==> config.mk <==
export PLATFORM = asap7
export DESIGN_NAME = sample_readback
export DESIGN_NICKNAME = d
export VERILOG_FILES = /design/src/rtl/sample_readback.sv
export SDC_FILE = /design/constraint.sdc
export NUM_CORES = 1
export LEC_CHECK = 0
export BUFFER_PORTS_ARGS = -buffer_cell BUFx2_ASAP7_75t_R
export CORE_ASPECT_RATIO = 1.1
export CORE_MARGIN = 1
export CORE_UTILIZATION = 59
export CORNER = BC
export CTS_CLUSTER_SIZE = 25
export DETAILED_ROUTE_END_ITERATION = 10
export PLACE_DENSITY = 0.81
export SYNTH_ARGS = -nofsm -noshare
export SYNTH_HDL_FRONTEND = slang
export SYNTH_SLANG_ARGS = --single-unit
==> constraint.sdc <==
# times in ps, capacitances in fF
create_clock -name clk -period 540 [get_ports clk]
set_clock_uncertainty 20 [all_clocks]
set_input_delay 54 -clock clk [delete_from_list [all_inputs] [get_ports clk]]
set_output_delay 54 -clock clk [all_outputs]
set_load 5 [all_outputs]
==> src/rtl/sample_readback.sv <==
`default_nettype none
// ============================================================================
// Module   : sample_readback
// Purpose  : Reads a finished capture back out of the sample memory ring
//            buffer and decodes each stored packet into interval, channel data,
//            trigger flag and last flag for the host upload serializer.
//            Memory reads are issued in order.  Reads in flight plus buffered
//            entries never exceed FIFO_DEPTH, so the output buffer cannot
//            overflow.
// Ports    : clk, reset              - clock, synchronous active-high reset
//            start, abort            - one-cycle control pulses
//            sampleNum_Begin/Trig    - first and trigger sample numbers
//            sampleCount             - samples to read (clamped to capacity)
//            rd_req/rd_addr/rd_ack   - memory read request channel
//            rd_data_valid/rd_data   - in-order memory read responses
//            out_valid/out_ready     - decoded sample stream handshake
//            out_data/out_interval   - channel data / transition interval
//            out_trigger/out_last    - trigger sample / final sample flags
//            busy, done              - status; done pulses on completion
// Revision : 1.0 - initial release
// ============================================================================
module sample_readback #(
    parameter int SAMPLE_WIDTH        = 16,
    parameter int SAMPLE_PACKET_WIDTH = 32,
    parameter int MEMORY_CAPACITY     = 2**27,
    parameter int MEMORY_WORD_WIDTH   = 2,
    parameter int FIFO_DEPTH          = 4
) (
    input  logic                                      clk,
    input  logic                                      reset,
    input  logic                                      start,
    input  logic                                      abort,
    input  logic [31:0]                               sampleNum_Begin,
    input  logic [31:0]                               sampleNum_Trig,
    input  logic [31:0]                               sampleCount,
    output logic                                      rd_req,
    output logic [31:0]                               rd_addr,
    input  logic                                      rd_ack,
    input  logic                                      rd_data_valid,
    input  logic [SAMPLE_PACKET_WIDTH-1:0]            rd_data,
    output logic                                      out_valid,
    input  logic                                      out_ready,
    output logic [SAMPLE_WIDTH-1:0]                   out_data,
    output logic [SAMPLE_PACKET_WIDTH-SAMPLE_WIDTH-1:0] out_interval,
    output logic                                      out_trigger,
    output logic                                      out_last,
    output logic                                      busy,
    output logic                                      done
);

    localparam int C_WORDS_PER_PACKET = (SAMPLE_PACKET_WIDTH / 8) / MEMORY_WORD_WIDTH;
    localparam logic [31:0] C_MAX_SAMPLE_NUMBER =
        32'((MEMORY_CAPACITY / MEMORY_WORD_WIDTH) / C_WORDS_PER_PACKET - 1);
    localparam logic [31:0] C_MAX_COUNT = C_MAX_SAMPLE_NUMBER + 32'd1;
    localparam int C_PTR_W   = $clog2(FIFO_DEPTH);
    localparam int C_CNT_W   = C_PTR_W + 1;
    localparam int C_ENTRY_W = SAMPLE_PACKET_WIDTH + 2;
    localparam logic [C_CNT_W:0] C_DEPTH_EXT = (C_CNT_W + 1)'(FIFO_DEPTH);

    typedef enum logic [1:0] {
        ST_IDLE  = 2'd0,
        ST_READ  = 2'd1,
        ST_WAIT  = 2'd2,
        ST_FLUSH = 2'd3
    } state_t;

    state_t               state_q, state_d;
    logic [31:0]          count_q, count_d;
    logic [31:0]          trig_q, trig_d;
    logic [31:0]          issued_q, issued_d;
    logic [31:0]          req_addr_q, req_addr_d;
    logic [31:0]          resp_addr_q, resp_addr_d;
    logic [31:0]          resp_idx_q, resp_idx_d;
    logic [C_CNT_W-1:0]   in_flight_q, in_flight_d;
    logic [C_CNT_W-1:0]   occ_q, occ_d;
    logic [C_PTR_W-1:0]   wr_ptr_q, wr_ptr_d;
    logic [C_PTR_W-1:0]   rd_ptr_q, rd_ptr_d;
    logic                 done_q, done_d;
    logic [C_ENTRY_W-1:0] fifo_mem_q [FIFO_DEPTH];
    logic [C_ENTRY_W-1:0] fifo_mem_d [FIFO_DEPTH];

    logic                 w_credit;
    logic                 w_ack_fire;
    logic                 w_resp_ok;
    logic                 w_push;
    logic                 w_pop;
    logic                 w_abort_hit;
    logic [31:0]          w_count_clamped;
    logic [C_ENTRY_W-1:0] w_head;
    logic [C_ENTRY_W-1:0] w_push_entry;

    // Ring-buffer successor of a sample number.
    function automatic logic [31:0] next_addr(input logic [31:0] a);
        return (a == C_MAX_SAMPLE_NUMBER) ? 32'd0 : a + 32'd1;
    endfunction

    // A request may only go out while a buffer slot is reserved for its
    // response, counting both reads in flight and entries not yet consumed.
    assign w_credit   = ({1'b0, in_flight_q} + {1'b0, occ_q}) < C_DEPTH_EXT;
    assign rd_req     = (state_q == ST_READ) && (issued_q < count_q) && w_credit;
    assign rd_addr    = req_addr_q;
    assign w_ack_fire = rd_req && rd_ack;

    // Responses with nothing outstanding (protocol violation, or stale after
    // reset) are dropped without touching any counter.
    assign w_resp_ok    = rd_data_valid && (in_flight_q != '0);
    assign w_push       = w_resp_ok && ((state_q == ST_READ) || (state_q == ST_WAIT));
    assign w_push_entry = {rd_data,
                           (resp_addr_q == trig_q),
                           (resp_idx_q == (count_q - 32'd1))};

    assign w_abort_hit     = abort && ((state_q == ST_READ) || (state_q == ST_WAIT));
    assign w_count_clamped = (sampleCount > C_MAX_COUNT) ? C_MAX_COUNT : sampleCount;

    // Entry layout: {interval, data, trigger, last}.  Outputs are forced to
    // zero whenever the buffer is empty so no stale entry is ever visible.
    assign w_head       = fifo_mem_q[rd_ptr_q];
    assign out_valid    = (occ_q != '0);
    assign w_pop        = out_valid && out_ready;
    assign out_last     = out_valid && w_head[0];
    assign out_trigger  = out_valid && w_head[1];
    assign out_data     = out_valid ? w_head[SAMPLE_WIDTH+1:2] : '0;
    assign out_interval = out_valid ? w_head[C_ENTRY_W-1:SAMPLE_WIDTH+2] : '0;
    assign busy         = (state_q != ST_IDLE);
    assign done         = done_q;

    always_comb begin
        state_d     = state_q;
        count_d     = count_q;
        trig_d      = trig_q;
        issued_d    = issued_q;
        req_addr_d  = req_addr_q;
        resp_addr_d = resp_addr_q;
        resp_idx_d  = resp_idx_q;
        wr_ptr_d    = wr_ptr_q;
        rd_ptr_d    = rd_ptr_q;
        fifo_mem_d  = fifo_mem_q;
        done_d      = 1'b0;

        in_flight_d = in_flight_q + {{(C_CNT_W-1){1'b0}}, w_ack_fire}
                                  - {{(C_CNT_W-1){1'b0}}, w_resp_ok};
        occ_d       = occ_q + {{(C_CNT_W-1){1'b0}}, w_push}
                            - {{(C_CNT_W-1){1'b0}}, w_pop};

        if (w_resp_ok) begin
            resp_addr_d = next_addr(resp_addr_q);
            resp_idx_d  = resp_idx_q + 32'd1;
        end
        if (w_push) begin
            fifo_mem_d[wr_ptr_q] = w_push_entry;
            wr_ptr_d             = wr_ptr_q + C_PTR_W'(1);
        end
        if (w_pop) begin
            rd_ptr_d = rd_ptr_q + C_PTR_W'(1);
        end
        if (w_ack_fire) begin
            issued_d   = issued_q + 32'd1;
            req_addr_d = next_addr(req_addr_q);
        end

        unique case (state_q)
            ST_IDLE: begin
                if (start) begin
                    count_d     = w_count_clamped;
                    trig_d      = sampleNum_Trig;
                    issued_d    = '0;
                    req_addr_d  = sampleNum_Begin;
                    resp_addr_d = sampleNum_Begin;
                    resp_idx_d  = '0;
                    in_flight_d = '0;
                    occ_d       = '0;
                    wr_ptr_d    = '0;
                    rd_ptr_d    = '0;
                    if (w_count_clamped == 32'd0) begin
                        done_d = 1'b1;
                    end else begin
                        state_d = ST_READ;
                    end
                end
            end
            ST_READ: begin
                if (issued_d == count_q) begin
                    state_d = ST_WAIT;
                end
            end
            ST_WAIT: begin
                if (w_pop && w_head[0]) begin
                    state_d = ST_IDLE;
                    done_d  = 1'b1;
                end
            end
            ST_FLUSH: begin
                if (in_flight_d == '0) begin
                    state_d = ST_IDLE;
                end
            end
            default: begin
                state_d = ST_IDLE;
            end
        endcase

        // Abort empties the buffer immediately; outstanding responses are
        // then absorbed in FLUSH so they cannot leak into a later readback.
        if (w_abort_hit) begin
            state_d  = ST_FLUSH;
            occ_d    = '0;
            wr_ptr_d = '0;
            rd_ptr_d = '0;
            done_d   = 1'b0;
        end
    end

    always_ff @(posedge clk) begin
        if (reset) begin
            state_q     <= ST_IDLE;
            count_q     <= '0;
            trig_q      <= '0;
            issued_q    <= '0;
            req_addr_q  <= '0;
            resp_addr_q <= '0;
            resp_idx_q  <= '0;
            in_flight_q <= '0;
            occ_q       <= '0;
            wr_ptr_q    <= '0;
            rd_ptr_q    <= '0;
            done_q      <= 1'b0;
        end else begin
            state_q     <= state_d;
            count_q     <= count_d;
            trig_q      <= trig_d;
            issued_q    <= issued_d;
            req_addr_q  <= req_addr_d;
            resp_addr_q <= resp_addr_d;
            resp_idx_q  <= resp_idx_d;
            in_flight_q <= in_flight_d;
            occ_q       <= occ_d;
            wr_ptr_q    <= wr_ptr_d;
            rd_ptr_q    <= rd_ptr_d;
            done_q      <= done_d;
        end
    end

    // Buffer storage needs no reset: occupancy gates every read of it.
    always_ff @(posedge clk) begin
        fifo_mem_q <= fifo_mem_d;
    end

endmodule
`default_nettype wire

==> results of run 1 <==
==> flip-flops by register name, indices dropped and copies added, names as in the netlist <==
register     count
wr_ptr_q         2
state_q          2
count_q         26
issued_q        32
resp_idx_q      32
fifo_mem_q     136
resp_addr_q     32
rd_addr         32
done             1
trig_q          32
in_flight_q      3
rd_ptr_q         2
occ_q            3
==> tightest hold or removal path, cell delays in order <==
cell and delay (ps):
BUFx2 11, BUFx2 13, AND2x2 14, AO21x1 12
==> logic make-up after synthesis <==
family / count (synthesis)
simple gates: 743
compound gates: 488
flops: 335
buf+inv: 306
xor+xnor: 145
fa+ha+maj: 6
==> repair_timing <==
| action | 4_1_cts | 5_1_grt |
|---|---|---|
| endpoints found under the hold margin | 243 | 4 |
| gates resized for setup | 0 | 0 |
| hold buffers | 241 | 4 |
==> power breakdown <==
group / internal (W) / switching (W)
clock network: 0.000363 / 0.000332
registers: 0.00108 / 0.0000889
logic: 0.000307 / 0.000221
==> layout by cell type, fill, tap and decap left out, types with 16 or more instances in the layout <==
master    netlist  layout
AND4x1         23      23
AND2x2        135     135
BUFx16f         0      16
AO21x1        167     167
OR2x2          48      48
AND3x1         77      76
XNOR2x2        80      80
OR4x1          50      50
OAI21x1        32      32
NAND2x1       177     177
NOR2x1        118     117
AO32x1         54      54
XOR2x2         65      65
DFFHQNx1      335     334
BUFx2         115     452
OR5x1          24      24
OA211x2       113     113
OR3x1          77      77
INVx1         186     186
OA21x2         70      70
==> final cells by class <==
type	count	area (um^2)	share of cell area
inverters	186	8.14	0.0275
flip-flops and latches	335	97.7	0.330
repair buffers	462	33.9	0.115
clock buffers	26	6.90	0.0233
well taps	162	4.72	0.0160
clock inverters	4	0.612	0.00207
multi-input cells	1382	144	0.486
==> per-layer routing <==
metal	global-route usage	vias up
M1	-	7653
M2	0.295	10500
M3	0.275	1388
M4	0.0253	190
M5	0.0313	0
M6	0	0
M7	0	-
==> Yosys cell counts (70+ instances only) <==
cell,n
INVx1,186
OA21x2,70
OA211x2,113
AND3x1,77
AND2x2,135
DFFHQNx1,335
BUFx2,115
OR3x1,77
NAND2x1,177
NOR2x1,118
AO21x1,167
XNOR2x2,80
==> worst min-delay path by stage <==
stage	start	endpoint	slack [ps]
after global placement	issued_q[31]	issued_q[31]	16
after global routing	sampleNum_Begin[14]	rd_addr[14]	0.09
final	rd_data[31]	fifo_mem_q[67]	0.5
after detailed placement	issued_q[27]	issued_q[27]	16
after CTS	sampleCount[14]	count_q[14]	0.06
after floorplan	issued_q[31]	issued_q[31]	15
==> stage by stage <==
stage / util / instance area [um^2] / std cells / hold WS (ps)
after detailed placement: 0.621 / 271 / 2282 / 16.1
after CTS: 0.678 / 296 / 2553 / 0.0550
after global routing: 0.679 / 296 / 2557 / 0.0926
after global placement: 0.621 / 271 / 2282 / 16.3
final: 0.679 / 296 / 2557 / 0.453
after floorplan: - / 259 / 2023 / 15.2
==> summary.md, run 1 <==
| Metric | Value |
|---|---|
| Pre-CTS setup slack | `52.0 ps` |
| Num ports | `205` |
| # Post-CTS Setup Buffers | `0` |
| Skew-Pair Late Insertion Delay | `69 ps` |
| Total number of vias | `19800` |
| Crit-path max FO | `6` |
| # diodes | `0` |
| Inserted Clock Buffers | `18` |
| Number of maximum-capacitance violations | `0` |
| Post-Syn Instances | `2023` |
| Worst hold path stage count | `4` |
| Vias in the first global route | `18300` |
| HPWL after DPL | `3870 um` |
| CTS Buffer Depth | `3` |
| CTS tree | `done` |
| Final Hold Vio Count | `0` |
| Mapped Area | `259 um^2` |
| # port buffers | `204` |
| Vias/cell | `7.74` |
| Buf+Inv Stages, Crit Path | `0` |
| Critical Path Source | `in_flight_q[1]` |
| Wire length on M2 | `2040 um` |
| DRT iter0 DRCs | `400` |
| Cell taking the most area after synthesis | `DFFHQNx1` |
| Synth Flop Type | `DFFHQNx1` |
| Cell chain of the critical path | `AND3x1, OR5x1, OR5x1, OR5x1, OR4x1, OR5x1, OR4x1, OR4x1, OR2x2, OR3x1, XOR2x2, AND2x2` |
| Die area | `526 um^2` |
| CP delay by family, top | `simple AND/OR/NAND/NOR gates` |
| Setup CP Type | `reg -> reg` |
| Slew Viols, Final | `0` |
| Syn avg cell area | `0.128 um^2` |
| WL M3 | `2940 um` |
| Reg2reg end | `resp_idx_q[31]` |
| Largest net degree at the start of global routing | `108` |
| M4 routed WL | `648 um` |
| Length in cells of the worst reg-to-reg path | `12` |
| Fill cell count | `2049` |
| Leakage | `201 nW` |
| Final Cycle Share | `0.904` |
| Die Y | `24.0 um` |
| Critical path's largest stage delay | `50 ps` |
| Proportion of layout cells with a drive suffix above 1 | `0.425` |
| RSZ-0062 raised after global routing | `no` |
| Per-cell routed wire length | `2.28 um` |
| HP Class | `in -> reg` |
| XOR/XNOR Fraction of Synth Area | `0.0899` |
| Max Freq | `2050 MHz` |
| Status | `completed` |
| Async SR Flop Fraction | `0` |
| # rows | `81` |
| Library cells used by synthesis | `37` |
| Register area share after synthesis | `0.378` |
| Final min period | `488 ps` |
| DRC viols | `0` |
| CP endpoint kind | `register` |
| Simple-gate share of the synthesized area | `0.261` |
| Worst IR drop on VDD | `0.00417 V` |
| Root Driver | `BUFx8` |
| Syn Nets | `2159` |
| Max layer used | `M5` |
| Core Area | `436 um^2` |
| Setup_tns | `0 ps` |
| Die width | `22.0 um` |
| #FFs+latches synth | `335` |
| Routed WL | `5830 um` |
| CP Capture Point | `resp_idx_q[31]` |
| Largest family of logic cells by synthesized area | `simple AND/OR/NAND/NOR gates` |
| Synth area leaders | `DFFHQNx1 38%, NAND2x1 6.0%, AO21x1 5.6%` |
| R2R Setup Slk | `52 ps` |
| Adder-cell share of the synthesized area | `0.00333` |
| Clock transition at path regs | `23 ps` |
| Tot Pwr | `0.00239 W` |
| Compound-cell area share of the yosys netlist | `0.202` |
| Crit path top cell by count | `OR5x1` |
| Routed Antenna Nets | `0` |
| Number of synthesis warnings | `1` |
| Final net count | `2521` |
| Relative slew slack | `0.175` |
| Gr ovfl total | `0` |
| Critical path arrival | `526 ps` |
| Initial core utilization | `0.594` |
| Final setup violation count | `0` |
| Cell depth of the worst setup path | `12` |
| RR Startpoint | `in_flight_q[1]` |
| GRT Overall Usage | `0.129` |
| GPL Wtd Cong | `0.604` |
| First-pass GRT wire length | `9110 um` |
| PwrDens | `8090 nW/um^2` |
| Worst-Margin Slew | `264 ps` |
| DRT Pass-1 Iters | `4` |
| Final WS setup | `51.7 ps` |
| P&R area growth vs syn | `14.4%` |
| Worst setup SP type | `register` |
| Clock Sinks | `335` |
| H-tree depth | `1` |
| Critical path's slowest cell | `DFFHQNx1` |
| Worst path required time | `578 ps` |
| Top cell type's share of synthesized area | `0.378` |
Power figures use the tool's default switching activity.
==> inputs of run 2 (changes only) <==
--- a/config.mk
+++ b/config.mk
@@ -5,14 +5,15 @@
 export SDC_FILE = /design/constraint.sdc
 export NUM_CORES = 1
 export LEC_CHECK = 0
+export ABC_AREA = 0
 export BUFFER_PORTS_ARGS = -buffer_cell BUFx2_ASAP7_75t_R
 export CORE_ASPECT_RATIO = 1.1
 export CORE_MARGIN = 1
-export CORE_UTILIZATION = 59
+export CORE_UTILIZATION = 30
 export CORNER = BC
 export CTS_CLUSTER_SIZE = 25
 export DETAILED_ROUTE_END_ITERATION = 10
-export PLACE_DENSITY = 0.81
+export HOLD_SLACK_MARGIN = 8.0
 export SYNTH_ARGS = -nofsm -noshare
 export SYNTH_HDL_FRONTEND = slang
 export SYNTH_SLANG_ARGS = --single-unit
==> summary.md, run 2 (same netlist as run 1, synthesis figures left out) <==
| Metric | Value |
|---|---|
| Status | `completed` |
| Root Driver | `BUFx8` |
| Length in cells of the worst reg-to-reg path | `12 (unchanged)` |
| RR Startpoint | `in_flight_q[1]` |
| Vias in the first global route | `19300 (+5.1%)` |
| # port buffers | `204 (unchanged)` |
| Final min period | `481 ps (-7.81 ps)` |
| PwrDens | `7910 nW/um^2 (-2.2%)` |
| Total number of vias | `20500 (+3.4%)` |
| Final net count | `2710 (+7.5%)` |
| Largest Register | `fifo_mem_q` |
| Gr ovfl total | `0 (unchanged)` |
| P&R area growth vs syn | `21.2%` |
| Setup CP Type | `reg -> reg` |
| Max reg flops | `136 (unchanged)` |
| Commonest cells after routing, fill and taps aside | `638 x BUFx2, 334 x DFFHQNx1, 186 x INVx1` |
| Cell chain of the critical path | `AND3x1, OR5x1, OR5x1, OR5x1, OR4x1, OR5x1, OR4x1, OR4x1, OR2x2, OR3x1, XOR2x2, AND2x2` |
| GPL Wtd Cong | `0.572 (-5.4%)` |
| Reg power frac | `0.473 (-0.016)` |
| H-tree depth | `1 (unchanged)` |
| CP endpoint kind | `register` |
| Crit path top cell by count | `OR5x1` |
| Worst IR drop on VDD | `0.00282 V (-32%)` |
| DRT iter0 DRCs | `412 (+3.0%)` |
| Per-cell routed wire length | `2.31 um (+1.3%)` |
| Routed WL | `6630 um (+14%)` |
| Max Freq | `2080 MHz (+1.6%)` |
| Setup_tns | `0 ps (unchanged)` |
| Crit-path max FO | `6 (unchanged)` |
| First-pass GRT wire length | `10100 um (+11%)` |
| Cell depth of the worst setup path | `12 (unchanged)` |
| Largest net degree at the start of global routing | `80 (-26%)` |
| GRT Overall Usage | `0.0784 (-0.0508)` |
| Final Cycle Share | `0.890 (-0.0145)` |
| NetSw | `0.000676 W (+5.3%)` |
| Slew Viols, Final | `0 (unchanged)` |
| Comb pwr share | `0.233 (+0.012)` |
| Initial core utilization | `0.304 (-0.290)` |
| Min-delay src | `sampleNum_Begin[21]` |
| DRC viols | `0 (unchanged)` |
| Die width | `30.0 um (+37%)` |
| R2R Setup Slk | `59 ps (+8 ps)` |
| Clock transition at path regs | `21 ps (-2 ps)` |
| Worst hold slack | `10.2 ps (+9.76 ps)` |
| Die area | `984 um^2 (+87%)` |
| HP Class | `in -> reg` |
| Clock power share | `0.294 (+0.004)` |
| Worst hold path stage count | `5 (+1)` |
| Critical path's largest stage delay | `50 ps (about the same)` |
| Number of maximum-capacitance violations | `0 (unchanged)` |
| Worst setup SP type | `register` |
| Vias/cell | `7.13 (-7.9%)` |
| # Post-CTS Setup Buffers | `0 (unchanged)` |
| Final Hold Vio Count | `0 (unchanged)` |
| Commonest non-fill, non-tap cell in the layout | `BUFx2` |
| Num ports | `205 (unchanged)` |
| Skew-Pair Late Insertion Delay | `72 ps (+3 ps)` |
| Worst-Margin Slew | `264 ps (+0.392 ps)` |
| # diodes | `0 (unchanged)` |
| CP delay by family, top | `simple AND/OR/NAND/NOR gates` |
| P_int | `0.00180 W (+3.0%)` |
| Final setup violation count | `0 (unchanged)` |
| CTS Hold Bufs | `427 (+77%)` |
| Cts repair resizes | `0 (unchanged)` |
| Die Y | `32.8 um (+37%)` |
| RSZ-0062 raised after global routing | `no` |
| Leakage | `212 nW (+5.4%)` |
| Critical path's slowest cell | `DFFHQNx1` |
| Critical path arrival | `521 ps (-5 ps)` |
| Clock Sinks | `335 (unchanged)` |
| Worst path required time | `581 ps (+3 ps)` |
| Reg2reg end | `resp_idx_q[31]` |
| Core Area | `852 um^2 (+95%)` |
| Relative slew slack | `0.174 (-0.00122)` |
| # rows | `113 (+40%)` |
| Hold path endpoint | `resp_addr_q[21]` |
| Proportion of layout cells with a drive suffix above 1 | `0.468 (+0.0427)` |
| Inserted Clock Buffers | `20 (+2)` |
| CTS Buffer Depth | `3 (unchanged)` |
| DRT Pass-1 Iters | `4 (unchanged)` |
| CTS tree | `done` |
| HPWL after DPL | `4510 um (+16%)` |
| Routed Antenna Nets | `0 (unchanged)` |
| Sw Share | `0.273 (+0.00431)` |
| Buf+Inv Stages, Crit Path | `0 (unchanged)` |
[run 2: worst register-to-register path, stage delays in order, from the launching register on]
cell      delay, ps
DFFHQNx1         50
AND3x1           25
OR5x1            49
OR5x1            50
OR5x1            45
OR4x1            36
OR5x1            38
OR4x1            35
OR4x1            34
OR2x2            24
OR3x1            26
XOR2x2           26
AND2x2           14
[run 2: worst max-delay path by stage]
| stage | endpoint | startpoint |
|---|---|---|
| 2_1_floorplan | resp_idx_q[31] | in_flight_q[1] |
| 6_report | resp_idx_q[31] | in_flight_q[1] |
| 3_5_place_dp | resp_idx_q[31] | rd_data_valid |
| 5_1_grt | resp_idx_q[31] | in_flight_q[1] |
| 3_3_place_gp | resp_idx_q[31] | rd_data_valid |
| 4_1_cts | resp_idx_q[31] | in_flight_q[1] |
[run 2: stage by stage]
stage	area [um^2]	instances	power [W]	worst slack, ps	util
6_report	313	2870	0.00248	59.5	0.368
5_1_grt	313	2870	0.00255	44.4	0.368
4_1_cts	313	2868	0.00249	58.4	0.368
3_5_place_dp	274	2406	0.00169	51.4	0.322
3_3_place_gp	274	2406	0.00168	52.4	0.322
2_1_floorplan	259	2023	0.00161	70.5	-
[run 2: power by group through the flow]
stage,clock network (W),logic [W],registers [W]
2_1_floorplan,0,0.000416,0.00119
3_3_place_gp,0,0.000480,0.00120
3_5_place_dp,0,0.000484,0.00120
4_1_cts,0.000738,0.000576,0.00117
5_1_grt,0.000766,0.000604,0.00118
6_report,0.000729,0.000579,0.00117
[run 2: cell type report]
type                    instances  area [um^2]
clock inverters                 5        0.554
clock buffers                  30         7.25
multi-input cells            1382          144
repair buffers                649         47.7
inverters                     186         8.14
fillers                      3961          538
well taps                     283         8.25
flip-flops and latches        335         97.7
[run 2: routing by layer]
layer | vias to the layer above | global-route usage | wire length [um]
M7 | - | 0 | 0
M6 | 0 | 0 | 0
M3 | 1027 | 0.169 | 3310
M2 | 11200 | 0.181 | 2640
M5 | 0 | 0.0141 | 164
M4 | 147 | 0.0156 | 510
M1 | 8034 | - | -
==> inputs of run 3 (changes only) <==
--- a/config.mk
+++ b/config.mk
@@ -14,6 +14,7 @@
 export CTS_CLUSTER_SIZE = 25
 export DETAILED_ROUTE_END_ITERATION = 10
 export HOLD_SLACK_MARGIN = 8.0
+export PLACE_DENSITY = 0.48
 export SYNTH_ARGS = -nofsm -noshare
 export SYNTH_HDL_FRONTEND = slang
 export SYNTH_SLANG_ARGS = --single-unit
==> summary.md, run 3 (same netlist as run 1, synthesis figures left out) <==
| Metric | Value |
|---|---|
| Status | `completed` |
| Commonest cells after routing, fill and taps aside | `663 x BUFx2, 334 x DFFHQNx1, 186 x INVx1` |
| Reg2reg end | `resp_idx_q[31]` |
| Die area | `984 um^2 (unchanged)` |
| Critical path arrival | `527 ps (+6 ps)` |
| CP endpoint kind | `register` |
| PwrDens | `8030 nW/um^2 (+1.5%)` |
| Grt M4 use | `0.0179 (+0.00231)` |
| Num ports | `205 (unchanged)` |
| Gr ovfl total | `0 (unchanged)` |
| Final Hold Vio Count | `0 (unchanged)` |
| Worst hold path stage count | `4 (-1)` |
| DRT Pass-1 Iters | `4 (unchanged)` |
| Length in cells of the worst reg-to-reg path | `12 (unchanged)` |
| Core Area | `852 um^2 (unchanged)` |
| Largest Register | `fifo_mem_q` |
| HPWL after DPL | `4630 um (+2.6%)` |
| Final setup violation count | `0 (unchanged)` |
| Setup CP Type | `reg -> reg` |
| R2R Setup Slk | `56 ps (-4 ps)` |
| Crit-path max FO | `6 (unchanged)` |
| Root Driver | `BUFx8` |
| Final core occ | `0.372 (+0.00419)` |
| Number of maximum-capacitance violations | `0 (unchanged)` |
| Commonest non-fill, non-tap cell in the layout | `BUFx2` |
| Clock Sinks | `335 (unchanged)` |
| Clock transition at path regs | `14 ps (-7 ps)` |
| Max Freq | `2060 MHz (-0.78%)` |
| Die width | `30.0 um (unchanged)` |
| Final net count | `2742 (+1.2%)` |
| M2 Usage GRT | `0.186 (+0.00573)` |
| Routed Antenna Nets | `0 (unchanged)` |
| GPL Wtd Cong | `0.571 (-0.10%)` |
| Setup_tns | `0 ps (unchanged)` |
| GRT Overall Usage | `0.0808 (+0.00238)` |
| Total number of vias | `20200 (-0.99%)` |
| # port buffers | `204 (unchanged)` |
| Max reg flops | `136 (unchanged)` |
| Largest net degree at the start of global routing | `72 (-10%)` |
| Critical path's slowest cell | `DFFHQNx1` |
| Slew Viols, Final | `0 (unchanged)` |
| Gr busiest metal | `M2` |
| H-tree depth | `1 (unchanged)` |
| CP delay by family, top | `simple AND/OR/NAND/NOR gates` |
| Vias/cell | `6.97 (-2.1%)` |
| Final Instance Count excl. Fillers | `2903 (+1.1%)` |
| DRC viols | `0 (unchanged)` |
| Proportion of layout cells with a drive suffix above 1 | `0.474 (+0.00670)` |
| RR Startpoint | `in_flight_q[1]` |
| CTS tree | `done` |
| Buf+Inv Stages, Crit Path | `0 (unchanged)` |
| Final min period | `484 ps (+3.77 ps)` |
| Routed WL | `6740 um (+1.7%)` |
| Crit path top cell by count | `OR5x1` |
| Leakage | `215 nW (+1.3%)` |
| Placed cell count | `2410 (+0.17%)` |
| Final Cycle Share | `0.897 (+0.00698)` |
| Hold path endpoint | `rd_ptr_q[1]` |
| Fill cell count | `4236 (+6.9%)` |
| # diodes | `0 (unchanged)` |
| Per-cell routed wire length | `2.32 um (+0.50%)` |
| DRT iter0 DRCs | `416 (+0.97%)` |
| RSZ-0062 raised after global routing | `no` |
| Min-delay src | `abort` |
| Critical path's largest stage delay | `50 ps (about the same)` |
| CTS Buffer Depth | `3 (unchanged)` |
| First-pass GRT wire length | `10300 um (+1.8%)` |
| Inserted Clock Buffers | `21 (+5.0%)` |
| Initial core utilization | `0.304 (unchanged)` |
| Tot Pwr | `0.00255 W (+2.7%)` |
| Relative slew slack | `0.340 (+0.167)` |
| Vias in the first global route | `19300 (+0.073%)` |
| Skew-Pair Late Insertion Delay | `75 ps (+3 ps)` |
| Worst-Margin Slew | `211 ps (-53.3 ps)` |
| HP Class | `in -> reg` |
| # rows | `113 (unchanged)` |
| Worst IR drop on VDD | `0.00306 V (+8.9%)` |
| Cell chain of the critical path | `AND3x1, OR5x1, OR5x1, OR5x1, OR4x1, OR5x1, OR4x1, OR4x1, OR2x2, OR3x1, XOR2x2, AND2x2` |
| Worst path required time | `583 ps (+2 ps)` |
| P&R area growth vs syn | `22.6%` |
| Worst setup SP type | `register` |
| Die Y | `32.8 um (unchanged)` |
| M3 usage | `0.173 (+0.00466)` |
-- run 3: cell types whose count changed in the layout (fill, tap and decap cells not counted), moves of 2 or more --
cell and delta:
BUFx24 +2, INVx3 +2, BUFx6f +3, BUFx2 +25
-- run 3: where the power goes --
group	switching [W]	internal, W	leakage (nW)
combinational	0.000236	0.000350	153
clock	0.000368	0.000421	8.47
sequential	0.0000882	0.00108	53.2
-- run 3: final cells by class --
class / instances / area [um^2] / area share
multi-input cells: 1382 / 144 / 0.454
flip-flops and latches: 335 / 97.7 / 0.308
repair buffers: 680 / 50.2 / 0.158
well taps: 283 / 8.25 / 0.0260
inverters: 186 / 8.14 / 0.0257
clock buffers: 29 / 7.86 / 0.0248
clock inverters: 8 / 1.02 / 0.00322
-- run 3: worst max path at each step --
stage / from / endpoint / depth (start not counted)
after floorplan: in_flight_q[1] / resp_idx_q[31] / 12
after global placement: rd_data_valid / resp_idx_q[31] / 13
after detailed placement: rd_data_valid / resp_idx_q[31] / 13
after CTS: in_flight_q[1] / resp_idx_q[31] / 12
after global routing: in_flight_q[1] / resp_idx_q[31] / 12
final: in_flight_q[1] / resp_idx_q[31] / 12
-- run 3: worst reg2reg max path, stage by stage (launching register included) --
cell	delay, ps
DFFHQNx1	50
AND3x1	25
OR5x1	49
OR5x1	51
OR5x1	46
OR4x1	37
OR5x1	38
OR4x1	35
OR4x1	35
OR2x2	25
OR3x1	26
XOR2x2	26
AND2x2	14
-- run 3: routing by layer --
metal	wire length (um)	share of wire
M7	0	0
M6	0	0
M5	143	0.021
M4	465	0.069
M3	3350	0.50
M2	2770	0.41
-- run 3: repair_timing --
action / 4_1_cts / 5_1_grt
endpoints found under the hold margin: 260 / 5
gates resized for setup: 0 / 0
setup buffers: 0 / 0
hold buffers: 452 / 4
-- run 3: metrics by stage --
| step | setup WS [ps] | hold WS [ps] | cell area, um^2 |
|---|---|---|---|
| final | 55.7 | 11.8 | 317 |
| after global routing | 43.5 | 8.06 | 317 |
| after CTS | 55.1 | 8.19 | 317 |
| after detailed placement | 47.1 | 16.2 | 275 |
| after global placement | 48.8 | 16.2 | 275 |
| after floorplan | 70.5 | 15.2 | 259 |
